**src/rtl/cory_arb_pkg.sv**
```systemverilog
// Shared definitions for the cory round-robin packet scheduler.
package cory_arb_pkg;

  localparam int SEL_W  = 3;
  localparam int NLANE  = 8;
  localparam int BEAT_W = 16;

  typedef enum logic {
    ST_IDLE  = 1'b0,
    ST_GRANT = 1'b1
  } state_t;

  // Next lane in rotation order; 3-bit wrap gives 7 -> 0.
  function automatic logic [SEL_W-1:0] lane_inc(input logic [SEL_W-1:0] lane);
    return lane + 1'b1;
  endfunction

endpackage

```
**src/rtl/cory_rr_pick8.sv**
```systemverilog
// Combinational round-robin picker: first set bit of req scanning ptr, ptr+1, ... ptr+7.
module cory_rr_pick8
  import cory_arb_pkg::*;
(
  input  logic [NLANE-1:0] req,
  input  logic [SEL_W-1:0] ptr,
  output logic             found,
  output logic [SEL_W-1:0] win
);

  logic [SEL_W-1:0] idx;

  // Scan from the farthest offset down so the nearest requester overwrites last.
  always_comb begin
    found = 1'b0;
    win   = ptr;
    idx   = ptr;
    for (int k = NLANE - 1; k >= 0; k--) begin
      idx = ptr + SEL_W'(k);
      if (req[idx]) begin
        found = 1'b1;
        win   = idx;
      end
    end
  end

endmodule

```
**src/rtl/cory_arb8.sv**
```systemverilog
// Round-robin packet scheduler driving the select token of an 8-input valid/ready mux.
//   state    | meaning
//   ST_IDLE  | no grant, token invalid, waiting for any lane valid
//   ST_GRANT | lane cur holds the token until last, beat limit or zero-beat timeout
module cory_arb8
  import cory_arb_pkg::*;
#(
  parameter int B = 0,
  parameter int T = 4
) (
  input  logic             clk,
  input  logic             reset_n,
  input  logic [NLANE-1:0] i_req_v,
  input  logic [NLANE-1:0] i_req_l,
  output logic             o_s_v,
  output logic [SEL_W-1:0] o_s_d,
  input  logic             i_s_r,
  output logic [NLANE-1:0] o_gnt,
  output logic             o_busy
);

  localparam logic [BEAT_W-1:0] B_LAST = BEAT_W'(B - 1);
  localparam logic [BEAT_W-1:0] T_LAST = BEAT_W'(T - 1);
  localparam bit B_ON = (B != 0);
  localparam bit T_ON = (T != 0);

  state_t            state, state_n;
  logic [SEL_W-1:0]  cur, cur_n;
  logic [SEL_W-1:0]  ptr, ptr_n;
  logic [BEAT_W-1:0] beats, beats_n;
  logic [BEAT_W-1:0] idle_cnt, idle_n;

  logic             granted;
  logic             cur_v;
  logic             cur_l;
  logic             fire;
  logic             rel;
  logic             tmo;
  logic [SEL_W-1:0] pick_ptr;
  logic             found;
  logic [SEL_W-1:0] win;

  assign granted  = (state == ST_GRANT);
  assign cur_v    = i_req_v[cur];
  assign cur_l    = i_req_l[cur];
  assign fire     = granted && i_s_r && cur_v;
  assign rel      = fire && (cur_l || (B_ON && (beats == B_LAST)));
  assign tmo      = granted && T_ON && (beats == '0) && !cur_v && (idle_cnt == T_LAST);

  // One picker serves both the idle path and same-cycle re-arbitration after release.
  assign pick_ptr = granted ? lane_inc(cur) : ptr;

  cory_rr_pick8 u_pick (
    .req   (i_req_v),
    .ptr   (pick_ptr),
    .found (found),
    .win   (win)
  );

  always_ff @(posedge clk or negedge reset_n) begin
    if (!reset_n) begin
      state    <= ST_IDLE;
      cur      <= '0;
      ptr      <= '0;
      beats    <= '0;
      idle_cnt <= '0;
    end else begin
      state    <= state_n;
      cur      <= cur_n;
      ptr      <= ptr_n;
      beats    <= beats_n;
      idle_cnt <= idle_n;
    end
  end

  always_comb begin
    state_n = state;
    cur_n   = cur;
    ptr_n   = ptr;
    beats_n = beats;
    idle_n  = idle_cnt;
    case (state)
      ST_IDLE: begin
        if (found) begin
          state_n = ST_GRANT;
          cur_n   = win;
          beats_n = '0;
          idle_n  = '0;
        end
      end
      ST_GRANT: begin
        if (rel || tmo) begin
          ptr_n   = lane_inc(cur);
          beats_n = '0;
          idle_n  = '0;
          if (found) begin
            cur_n = win;
          end else begin
            state_n = ST_IDLE;
          end
        end else begin
          if (fire && (beats != '1)) begin
            beats_n = beats + 1'b1;
          end
          // Idle counting only matters before the first beat; afterwards the grant is locked.
          if (cur_v) begin
            idle_n = '0;
          end else if ((beats == '0) && (idle_cnt != '1)) begin
            idle_n = idle_cnt + 1'b1;
          end
        end
      end
      default: begin
        state_n = ST_IDLE;
      end
    endcase
  end

  assign o_busy = granted;
  assign o_s_v  = granted;
  assign o_s_d  = granted ? cur : '0;
  assign o_gnt  = granted ? (NLANE'(1) << cur) : '0;

endmodule

```
**config.mk**
```make
export PLATFORM = ihp-sg13g2
export DESIGN_NAME = cory_arb8
export DESIGN_NICKNAME = d
export VERILOG_FILES = /design/src/rtl/cory_arb_pkg.sv /design/src/rtl/cory_rr_pick8.sv /design/src/rtl/cory_arb8.sv
export SDC_FILE = /design/constraint.sdc
export NUM_CORES = 1
export LEC_CHECK = 0
export ABC_AREA = 1
export BUFFER_PORTS_ARGS = -buffer_cell sg13g2_buf_2
export CELL_PAD_IN_SITES_DETAIL_PLACEMENT = 1
export CELL_PAD_IN_SITES_GLOBAL_PLACEMENT = 1
export CORE_MARGIN = 24
export CORE_UTILIZATION = 51
export CTS_BUF_LIST = sg13g2_buf_8
export DETAILED_ROUTE_END_ITERATION = 8
export HOLD_SLACK_MARGIN = 0.15
export PLACE_DENSITY_LB_ADDON = 0.1
export SLEW_MARGIN = 20
export SYNTH_ARGS = -nofsm -noshare
export SYNTH_HDL_FRONTEND = slang
export SYNTH_SLANG_ARGS = --single-unit
```
**constraint.sdc**
```tcl
create_clock -name clk -period 3.4 [get_ports clk]
set_input_delay 0.68 -clock clk [delete_from_list [all_inputs] [get_ports clk]]
set_output_delay 0.68 -clock clk [all_outputs]
set_load 0.05 [all_outputs]
```
==> results of run 1 <==
## sequential cells by signal, indices dropped and copies added (netlist names)
signal    cells
beats        16
idle_cnt     16
cur           3
ptr           3
o_busy        1
## cell families (layout without fill, tap and decap cells)
group	after synthesis	after routing	share of synthesized area, %
buffers and inverters	77	120	11.75
AO/OA/AOI/OAI	67	67	11.11
XOR/XNOR	14	14	3.576
flip-flops	39	39	33.62
multiplexers	2	2	0.6386
AND/OR/NAND/NOR	256	256	39.31
## routing by layer
layer   up-vias  wire [um]  share of wire [%]  track usage (%)
Metal1     1565          -                  -                -
Metal2     1334       6157                 55            16.93
Metal3       40       4778                 43            10.59
Metal4        0        214                1.9                0
Metal5        -          0                  0                0
## worst register-to-register path: stages (launching register included)
cell      delay [ns]
dfrbpq_1        0.23
buf_1           0.19
nand2_1         0.14
nand2_2         0.08
buf_1           0.15
buf_1           0.19
nand2_1         0.08
o21ai_1         0.07
nor2_1          0.06
a21oi_1         0.12
nor2_1          0.09
nor2_1          0.09
nor2b_2         0.13
nor2b_2         0.14
nand3_1         0.16
nand2_2         0.14
buf_1           0.18
buf_1           0.23
nand2_2         0.08
o21ai_1         0.04
## cells in the final DEF, fill, tap and decap left out, types with 4 or more instances in the layout
| cell | n |
|---|---|
| nand2_2 | 38 |
| nor2_1 | 39 |
| buf_1 | 21 |
| a21oi_1 | 12 |
| buf_8 | 9 |
| a22oi_1 | 4 |
| inv_1 | 54 |
| buf_2 | 31 |
| dfrbpq_1 | 39 |
| xnor2_1 | 12 |
| nand2b_1 | 10 |
| nand3_1 | 29 |
| o21ai_1 | 48 |
| nor2b_1 | 4 |
| nor2_2 | 12 |
| nand3b_1 | 5 |
| inv_2 | 5 |
| nand2_1 | 101 |
| nand4_1 | 6 |
## power by group through the flow
stage / Clock [W] / Combinational (W) / Sequential (W)
2_1_floorplan: 0 / 0.00143 / 0.000760
4_1_cts: 0.000322 / 0.00159 / 0.000784
3_5_place_dp: 0 / 0.00159 / 0.000789
6_report: 0.000315 / 0.00159 / 0.000784
3_3_place_gp: 0 / 0.00152 / 0.000786
5_1_grt: 0.000340 / 0.00179 / 0.000792
## final cells by class
type | count | area [sq um] | share of cell area [%]
clock buffers | 9 | 212.3 | 3.543
inverters | 58 | 324.8 | 5.421
clock inverters | 1 | 5.443 | 0.09085
multi-input cells | 339 | 3104 | 51.82
flip-flops and latches | 39 | 1911 | 31.89
repair buffers | 52 | 433.6 | 7.238
## stage by stage
stage | cells | cell area, sq um | setup slack (ns) | util [%]
5_1_grt | 498 | 5991 | 0.3419 | 55.84
3_5_place_dp | 488 | 5773 | 0.6888 | 53.81
3_3_place_gp | 488 | 5773 | 0.7776 | 53.81
2_1_floorplan | 455 | 5683 | 1.443 | -
6_report | 498 | 5991 | 0.6695 | 55.84
4_1_cts | 498 | 5991 | 0.6548 | 55.84
## worst paths after layout
kind	cells past startpoint	slack, ns	from	end
hold reg to reg	2	0.29	idle_cnt[4]	idle_cnt[4]
max in group asynchronous	4	2.02	reset_n	beats[13]
setup / recovery	19	0.67	o_busy	beats[6]
min in group asynchronous	1	0.69	reset_n	idle_cnt[9]
setup reg to reg	19	0.67	o_busy	beats[6]
hold / removal	2	0.29	idle_cnt[4]	idle_cnt[4]
==> summary.md, run 1 <==
| Metric | Value |
|---|---|
| Sequential share of power | `between 20 and 30%` |
| Yosys Warn Count | `1` |
| Setup Crit Path Kind | `flip-flop to flip-flop` |
| Max_slew headroom | `about nine tenths` |
| Die Y | `roughly 150 um` |
| Share of layout cells above drive strength 1 | `slightly above 20%` |
| Max-fanout violation count | `0` |
| Vias per cell | `just under 6` |
| Vias in the first global route | `3134` |
| H-tree depth | `3` |
| Worst hold path type | `flip-flop to flip-flop` |
| Internal power | `approximately 0.0015 W` |
| Setup Fix Bufs, Post-CTS | `0` |
| Placer Congestion | `approximately 0.49` |
| Area Growth Syn to Fin | `5.428%` |
| Sequential area share after synthesis | `about a third` |
| Crit path max fanout | `8` |
| Flops & latches, synth | `39` |
| Share of the synthesized area in the top cell type | `roughly 34%` |
| Final count of hold timing violations | `0` |
| Synth cell count leaders | `nand2_1 (101), inv_1 (53), o21ai_1 (48)` |
| Crit-path cells | `buf_1 > nand2_1 > nand2_2 > buf_1 > buf_1 > nand2_1 > o21ai_1 > nor2_1 > a21oi_1 > nor2_1 > nor2_1 > nor2b_2 > nor2b_2 > nand3_1 > nand2_2 > buf_1 > buf_1 > nand2_2 > o21ai_1` |
| Most used DFF post-synth | `dfrbpq_1` |
| Diodes inserted | `0` |
| DIE AREA | `about 0.024 sq mm` |
| First-pass GRT wire length | `between 15000 and 20000 um` |
| Initial core utilization | `between 50% and 60%` |
| Largest net degree at the start of global routing | `9` |
| Die width | `between 150 and 200 um` |
| Post-route setup TNS | `0 ns` |
| CTS root buffer | `buf_8` |
| Top cells by area, synth | `dfrbpq_1 (34%), nand2_1 (13%), o21ai_1 (7.7%)` |
| GR Overflow Total | `0` |
| Post-Route Skew | `approximately 0.0027 ns` |
| FP Rows | `27` |
| Maxcap violations | `0` |
| Worst Path Required | `~3.4 ns` |
| Tot GR Track Use | `approximately 6.7%` |
| Total power | `approximately 0.0027 W` |
| Fillers | `819` |
| Min Tclk post-route | `around 2.7 ns` |
| CTS Buffer Depth | `2` |
| Worst skew pair latency | `0.17 ns` |
| Final Hold Slack | `between 0.2 and 0.3 ns` |
| Crit start category | `flip-flop` |
| Detail Placement HPWL | `a little over 9000 um` |
| Switching part of the total | `between 40% and 50%` |
| CORE AREA | `about 0.011 sq mm` |
| Initial antenna violation count | `0` |
| Hold buffers post-CTS | `0` |
| Status | `complete, no violations` |
| Worst-Margin Slew | `~0.29 ns` |
| Well-tap cell count | `0` |
| Yosys top cell by area | `dfrbpq_1` |
| Drt pass-1 iters | `4` |
| Syn Nets | `474` |
| DR DRC count | `0` |
| Routed length per instance | `22.39 um` |
| IO Count | `32` |
| Crit path max-delay family | `simple AND/OR/NAND/NOR gates` |
| # resized after CTS | `0` |
| Cell variety after synth | `30` |
| First DRT Iteration DRCs | `about 120` |
| Unrepaired setup endpoints after global routing | `false` |
| Most frequent cell after synthesis | `nand2_1` |
| Power Density | `448.3 mW/mm^2` |
| Tcrit/Tclk final | `between 80% and 90%` |
| Clock transition at path regs | `approximately 0.030 ns` |
| Number of port buffers | `31` |
| Via count | `2939` |
| Timing-limited maximum frequency | `between 300 and 400 MHz` |
| Static Leakage | `about 270 nW` |
| CP endpoint kind | `flip-flop` |
| Max-slew violations | `0` |
| Mapped Cells | `approximately 460` |
| Bufs and invs on worst path | `5` |
| Cts bufs inserted | `9` |
| Combinational share of power | `approximately 59%` |
| CTS tree | `done` |
| Clk pwr share | `a little under an eighth` |
| P_sw | `between 0.001 and 0.0015 W` |
| CP most frequent cell | `buf_1` |
| Average size of a mapped cell | `~12 sq um` |
| Routed WL | `between 10000 and 15000 um` |
| Net count reported at finish | `slightly above 500` |
| Final Setup Violations | `0` |
| Worst VDD drop | `roughly 8600 uV` |
| Slowest cell delay on critical path | `~0.23 ns` |
| Data arrival, critical path | `approximately 2.8 ns` |
| Final ANT Viol Nets | `0` |
| Clk sink count | `39` |
| CP max-delay cell | `dfrbpq_1` |
| Netlist Area Pre-Place | `between 0.005 and 0.006 sq mm` |
(Power assumes the default switching activity.)
==> run 2: changes to the inputs <==
Settings changed: CORE_UTILIZATION 51 to 43.
Clock period 3.4 ns to 2.4 ns, I/O delays scaled along.
==> run 2 against run 1 <==
Against the previous run:
- flip-flop and latch count did not move
- cell count up 2.8%
- sequential share of layout area fell by 0.84 points
- power is 48% higher
- register-to-register slack worse by 0.47 ns
- maximum frequency up 24%
- hold slack got worse by 0.0023 ns
- setup slack got worse by 0.47 ns
- critical endpoint is now idle_cnt[11]
- critical path type unchanged
==> summary.md, run 2 (synthesized netlist as in run 1, its figures left out) <==
| Metric | Value |
|---|---|
| Fin util | `48.93%` |
| Min Tclk post-route | `around 2.2 ns` |
| Final count of hold timing violations | `0` |
| Diodes inserted | `0` |
| Via count | `2927` |
| FP Rows | `29` |
| CORE AREA | `0.01258 sq mm` |
| Switching part of the total | `44.87%` |
| Status | `complete, no violations` |
| Crit. Startpoint | `cur[0]` |
| Placed cells | `about 500` |
| Fillers | `944` |
| P_sw | `about 0.0018 W` |
| Commonest non-fill, non-tap cell in the layout | `nand2_1` |
| Worst hold path type | `flip-flop to flip-flop` |
| Placer Congestion | `0.4559` |
| Top Registers | `beats (16), idle_cnt (16)` |
| Worst-Margin Slew | `approximately 0.3 ns` |
| Clk sink count | `39` |
| Internal power | `0.002188 W` |
| CP endpoint kind | `flip-flop` |
| Area Growth Syn to Fin | `8.269%` |
| Share of layout cells above drive strength 1 | `between 20 and 25%` |
| Static Leakage | `approximately 380 nW` |
| H-tree depth | `3` |
| Number of port buffers | `31` |
| Vias in the first global route | `around 3100` |
| Die Y | `163.0 um` |
| Largest net degree at the start of global routing | `9` |
| Max_slew headroom | `approximately 88%` |
| Drt pass-1 iters | `4` |
| Routed length per instance | `roughly 22 um` |
| First-pass GRT wire length | `around 19000 um` |
| Routed WL | `11440 um` |
| Clk pwr share | `a little under an eighth` |
| Final Setup Violations | `0` |
| RR Startpoint | `cur[0]` |
| Setup Crit Path Kind | `flip-flop to flip-flop` |
| Initial antenna violation count | `0` |
| Post-route non-filler standard cell count | `~500` |
| Net count reported at finish | `between 500 and 600` |
| Wl on Metal2 | `6550 um` |
| Sequential share of power | `roughly 28%` |
| GR Overflow Total | `0` |
| DR DRC count | `0` |
| DIE AREA | `approximately 0.027 sq mm` |
| Well-tap cell count | `0` |
| Vias per cell | `~5.7` |
| Hold buffers post-CTS | `0` |
| Cts bufs inserted | `9` |
| First DRT Iteration DRCs | `109` |
| Die width | `~160 um` |
| Metal4 routed WL | `114 um` |
| Tcrit/Tclk final | `slightly above 90%` |
| Hold Crit Start | `beats[8]` |
| Post-Route Skew | `0.001760 ns` |
| Worst VDD drop | `approximately 13000 uV` |
| Clock transition at path regs | `around 0.03 ns` |
| Data arrival, critical path | `2.24 ns` |
| IO Count | `32` |
| CTS Buffer Depth | `2` |
| Combinational share of power | `roughly three fifths` |
| Routed Metal3 length | `approximately 4800 um` |
| Crit path max fanout | `8` |
| Initial core utilization | `a little under half` |
| Worst skew pair latency | `around 0.17 ns` |
| Tot GR Track Use | `6.090%` |
| Most frequent cells in the layout | `nand2_1 (101), inv_1 (54), o21ai_1 (48)` |
| Detail Placement HPWL | `between 9000 and 10000 um` |
| Max-slew violations | `0` |
| CTS tree | `done` |
| Crit start category | `flip-flop` |
| Timing-limited maximum frequency | `between 400 and 500 MHz` |
| Worst Path Required | `approximately 2.4 ns` |
| Final ANT Viol Nets | `0` |
| Power Density | `645.2 mW/mm^2` |
| Maxcap violations | `0` |
| Max-fanout violation count | `0` |
| CTS root buffer | `buf_8` |
run 2: cell count changes in the layout (fill, tap and decap cells not counted), sizes merged:
cell	change
buf	+14
run 2: power by group through the flow:
stage	Clock, W	Combinational [W]	Sequential (W)
after floorplan	0	0.00202	0.00108
after CTS	0.000463	0.00239	0.00109
after detailed placement	0	0.00234	0.00110
after global routing	0.000489	0.00274	0.00110
after global placement	0	0.00229	0.00110
final	0.000451	0.00243	0.00109
run 2: path summary, 6_finish.rpt:
kind / endpoint / slack [ns] / cells past startpoint
worst max-delay path: idle_cnt[11] / 0.20 / 17
max in group asynchronous: beats[6] / 1.37 / 3
worst min register to register: beats[8] / 0.29 / 2
worst max register to register: idle_cnt[11] / 0.20 / 17
min in group asynchronous: idle_cnt[9] / 0.49 / 1
worst min-delay path: beats[8] / 0.29 / 2
run 2: worst max-delay path, cell delays in order, from the launching register on:
cell	delay, ns
dfrbpq_1	0.27
buf_1	0.14
xnor2_1	0.10
nand2_1	0.09
nand3_1	0.07
buf_4	0.11
nand2_2	0.10
o21ai_1	0.16
nand2b_1	0.12
and2_2	0.13
nand2_2	0.06
nor3_2	0.10
nand3_1	0.14
buf_1	0.12
nand2_2	0.09
buf_2	0.15
nand2_1	0.06
o21ai_1	0.05
run 2: metrics by stage:
stage / setup TNS [ns] / total power, W / hold WS (ns) / instance area [sq um] / worst slack (ns)
2_1_floorplan: 0 / 0.003100 / 0.2666 / 5683 / 0.4429
6_report: 0 / 0.003970 / 0.2885 / 6153 / 0.1959
3_5_place_dp: -0.05149 / 0.003439 / 0.2836 / 5850 / -0.01983
3_3_place_gp: 0 / 0.003391 / 0.2776 / 5842 / 0.2651
4_1_cts: 0 / 0.003942 / 0.2917 / 6091 / 0.03236
5_1_grt: -0.02167 / 0.004335 / 0.2994 / 6153 / -0.01361
run 2: area by class of cell:
| class | instances | area [sq um] | share of cell area, % |
|---|---|---|---|
| clock buffer | 9 | 212.3 | 3.450 |
| clock inverter | 1 | 5.443 | 0.08847 |
| inverter | 58 | 324.8 | 5.279 |
| multi-input combinational | 339 | 3104 | 50.46 |
| sequential | 39 | 1911 | 31.05 |
| timing repair buffer | 66 | 595.1 | 9.673 |
run 2: timing repair:
| action | 4_1_cts | 5_1_grt |
|---|---|---|
| setup buffers | 1 | 6 |
| resized for setup | 0 | 2 |
| hold endpoints to repair | 0 | 0 |
| setup endpoints to repair | 5 | 28 |
| pin swaps | 1 | 1 |
run 2: per-layer routing:
| metal | part of all wire, % | track usage, % | up-vias |
|---|---|---|---|
| Metal1 | - | - | 1589 |
| Metal5 | 0 | 0 | - |
| Metal4 | 1.0 | 0 | 0 |
| Metal2 | 57 | 15.61 | 1315 |
| Metal3 | 42 | 9.431 | 23 |
==> run 3: changes to the inputs <==
Settings changed: CAP_MARGIN from default to 15, CELL_PAD_IN_SITES_DETAIL_PLACEMENT 1 to default, CELL_PAD_IN_SITES_GLOBAL_PLACEMENT 1 to default, CORE_UTILIZATION 43 to 56, PLACE_DENSITY from default to 0.8, PLACE_DENSITY_LB_ADDON 0.1 to default.
==> run 3 against run 2 <==
Against the previous run:
- sequential power about the same
- utilization increased by 15 points
- final area decreased by 1.4%
- flip-flop and latch count unchanged
- critical path depth decreased by 1
- clock skew increased by 0.0016 ns
- die area decreased by 17%
- wire length decreased by 15%
- maximum frequency increased by 3.5%
- largest cell class unchanged
==> summary.md, run 3 (synthesized netlist as in run 1, its figures left out) <==
| Metric | Value |
|---|---|
| Status | `complete, no violations` |
| Commonest non-fill, non-tap cell in the layout | `nand2_1` |
| Post-Route Skew | `0.003333 ns` |
| Diodes inserted | `0` |
| Net count reported at finish | `roughly 520` |
| DR DRC count | `0` |
| Routed length per instance | `slightly below 20 um` |
| Maxcap violations | `0` |
| Initial antenna violation count | `0` |
| Drt pass-1 iters | `4` |
| Well-tap cell count | `0` |
| IO Count | `32` |
| Unrepaired setup endpoints after global routing | `false` |
| Crit-path cells | `nand2_1 > nand2_2 > buf_2 > buf_2 > nand2b_1 > o21ai_1 > mux2_1 > nor2_1 > nor2_1 > inv_1 > nor3_2 > nand3_1 > nand2_2 > buf_2 > nand2_2 > o21ai_1` |
| CORE AREA | `0.009480 sq mm` |
| Fin util | `a little under two thirds` |
| Worst VDD drop | `6802 uV` |
| Share of layout cells above drive strength 1 | `a little under a quarter` |
| FP Rows | `25` |
| Crit start category | `flip-flop` |
| Max-fanout violation count | `0` |
| Cts bufs inserted | `9` |
| Max-slew violations | `0` |
| Initial core utilization | `between 50% and 60%` |
| Die Y | `between 100 and 150 um` |
| First DRT Iteration DRCs | `between 150 and 200` |
| Largest net degree at the start of global routing | `9` |
| Static Leakage | `243.3 nW` |
| Clock transition at path regs | `~0.03 ns` |
| First-pass GRT wire length | `between 15000 and 20000 um` |
| Bufs and invs on worst path | `4` |
| Die width | `between 100 and 150 um` |
| CTS tree | `done` |
| Min Tclk post-route | `around 2.1 ns` |
| Timing-limited maximum frequency | `469.5 MHz` |
| Placer Congestion | `between 0.5 and 0.6` |
| Final ANT Viol Nets | `0` |
| Area Growth Syn to Fin | `6.705%` |
| Data arrival, critical path | `between 2 and 2.5 ns` |
| DIE AREA | `~0.022 sq mm` |
| CTS Buffer Depth | `2` |
| Post-route setup TNS | `0 ns` |
| Worst Path Required | `approximately 2.4 ns` |
| Worst hold path type | `flip-flop to flip-flop` |
| Crit path max-delay family | `simple AND/OR/NAND/NOR gates` |
| Final count of hold timing violations | `0` |
| GR Overflow Total | `0` |
| Fillers | `just over 500` |
| CTS root buffer | `buf_8` |
| Tcrit/Tclk final | `between 80% and 90%` |
| CP max-delay cell | `dfrbpq_1` |
| Final Setup Violations | `0` |
| Detail Placement HPWL | `7836 um` |
| Max_slew headroom | `a little under 90%` |
| Most frequent cells in the layout | `nand2_1 (101), inv_1 (54), o21ai_1 (48)` |
| Clk sink count | `39` |
| Vias in the first global route | `roughly 3000` |
| Worst skew pair latency | `around 0.17 ns` |
| Crit path max fanout | `8` |
| Worst-Margin Slew | `0.3103 ns` |
| Final Hold Slack | `around 0.29 ns` |
| Tot GR Track Use | `6.546%` |
| Power Density | `634.8 mW/mm^2` |
| Routed WL | `about 9700 um` |
| Number of port buffers | `31` |
| Via count | `approximately 2900` |
| Top Registers | `beats (16), idle_cnt (16)` |
| Setup Crit Path Kind | `flip-flop to flip-flop` |
| Slowest cell delay on critical path | `roughly 0.26 ns` |
| H-tree depth | `3` |
| CP endpoint kind | `flip-flop` |
| Vias per cell | `just under 6` |
==> run 3: final timing paths <==
kind	start	endpoint	slack, ns	depth (start not counted)
worst min register to register	idle_cnt[10]	idle_cnt[10]	0.29	2
max in group asynchronous	reset_n	cur[1]	1.31	3
worst max-delay path	o_busy	beats[9]	0.27	16
worst max register to register	o_busy	beats[9]	0.27	16
min in group asynchronous	reset_n	idle_cnt[9]	0.54	1
worst min-delay path	idle_cnt[10]	idle_cnt[10]	0.29	2
==> run 3: through the flow <==
step                power, W  setup slack (ns)  cell area [sq um]  instances
floorplan           0.003100            0.4429               5683        455
global placement    0.003270            0.2115               5775        488
detailed placement  0.003295           0.09934               5775        488
CTS                 0.003761            0.1014               5993        498
global route        0.004206           0.02999               6064        502
finish              0.003849            0.2703               6064        502
==> run 3: area by class of cell <==
| cell class | count | area [sq um] | area share [%] |
|---|---|---|---|
| flip-flops and latches | 39 | 1912 | 31.54 |
| clock inverters | 1 | 5.443 | 0.08977 |
| clock buffers | 9 | 212.3 | 3.501 |
| repair buffers | 56 | 504.4 | 8.318 |
| multi-input cells | 339 | 3104 | 51.20 |
| inverters | 58 | 324.8 | 5.356 |
==> run 3: worst register-to-register path, stage by stage (launching register included) <==
cell      delay, ns
dfrbpq_1       0.26
nand2_1        0.13
nand2_2        0.09
buf_2          0.13
buf_2          0.13
nand2b_1       0.07
o21ai_1        0.06
mux2_1         0.13
nor2_1         0.05
nor2_1         0.14
inv_1          0.07
nor3_2         0.13
nand3_1        0.18
nand2_2        0.14
buf_2          0.16
nand2_2        0.06
o21ai_1        0.05
==> run 3: where the power goes <==
group          internal, W  switching [W]
clock             0.000276       0.000173
sequential         0.00103      0.0000723
combinational     0.000839        0.00146
==> run 3: per-layer routing <==
layer   GRT usage [%]  routed length, um  vias up
Metal2          15.81               4828     1293
Metal4              0                342        2
Metal3          10.91               4537       59
Metal1              -                  -     1573
Metal5              0                  3        -
==> run 3: repair_timing <==
action | in CTS | in global routing
hold endpoints to repair | 0 | 0
setup buffers | 0 | 4
setup endpoints to repair | 0 | 30
gates resized for setup | 0 | 9
hold buffers | 0 | 0
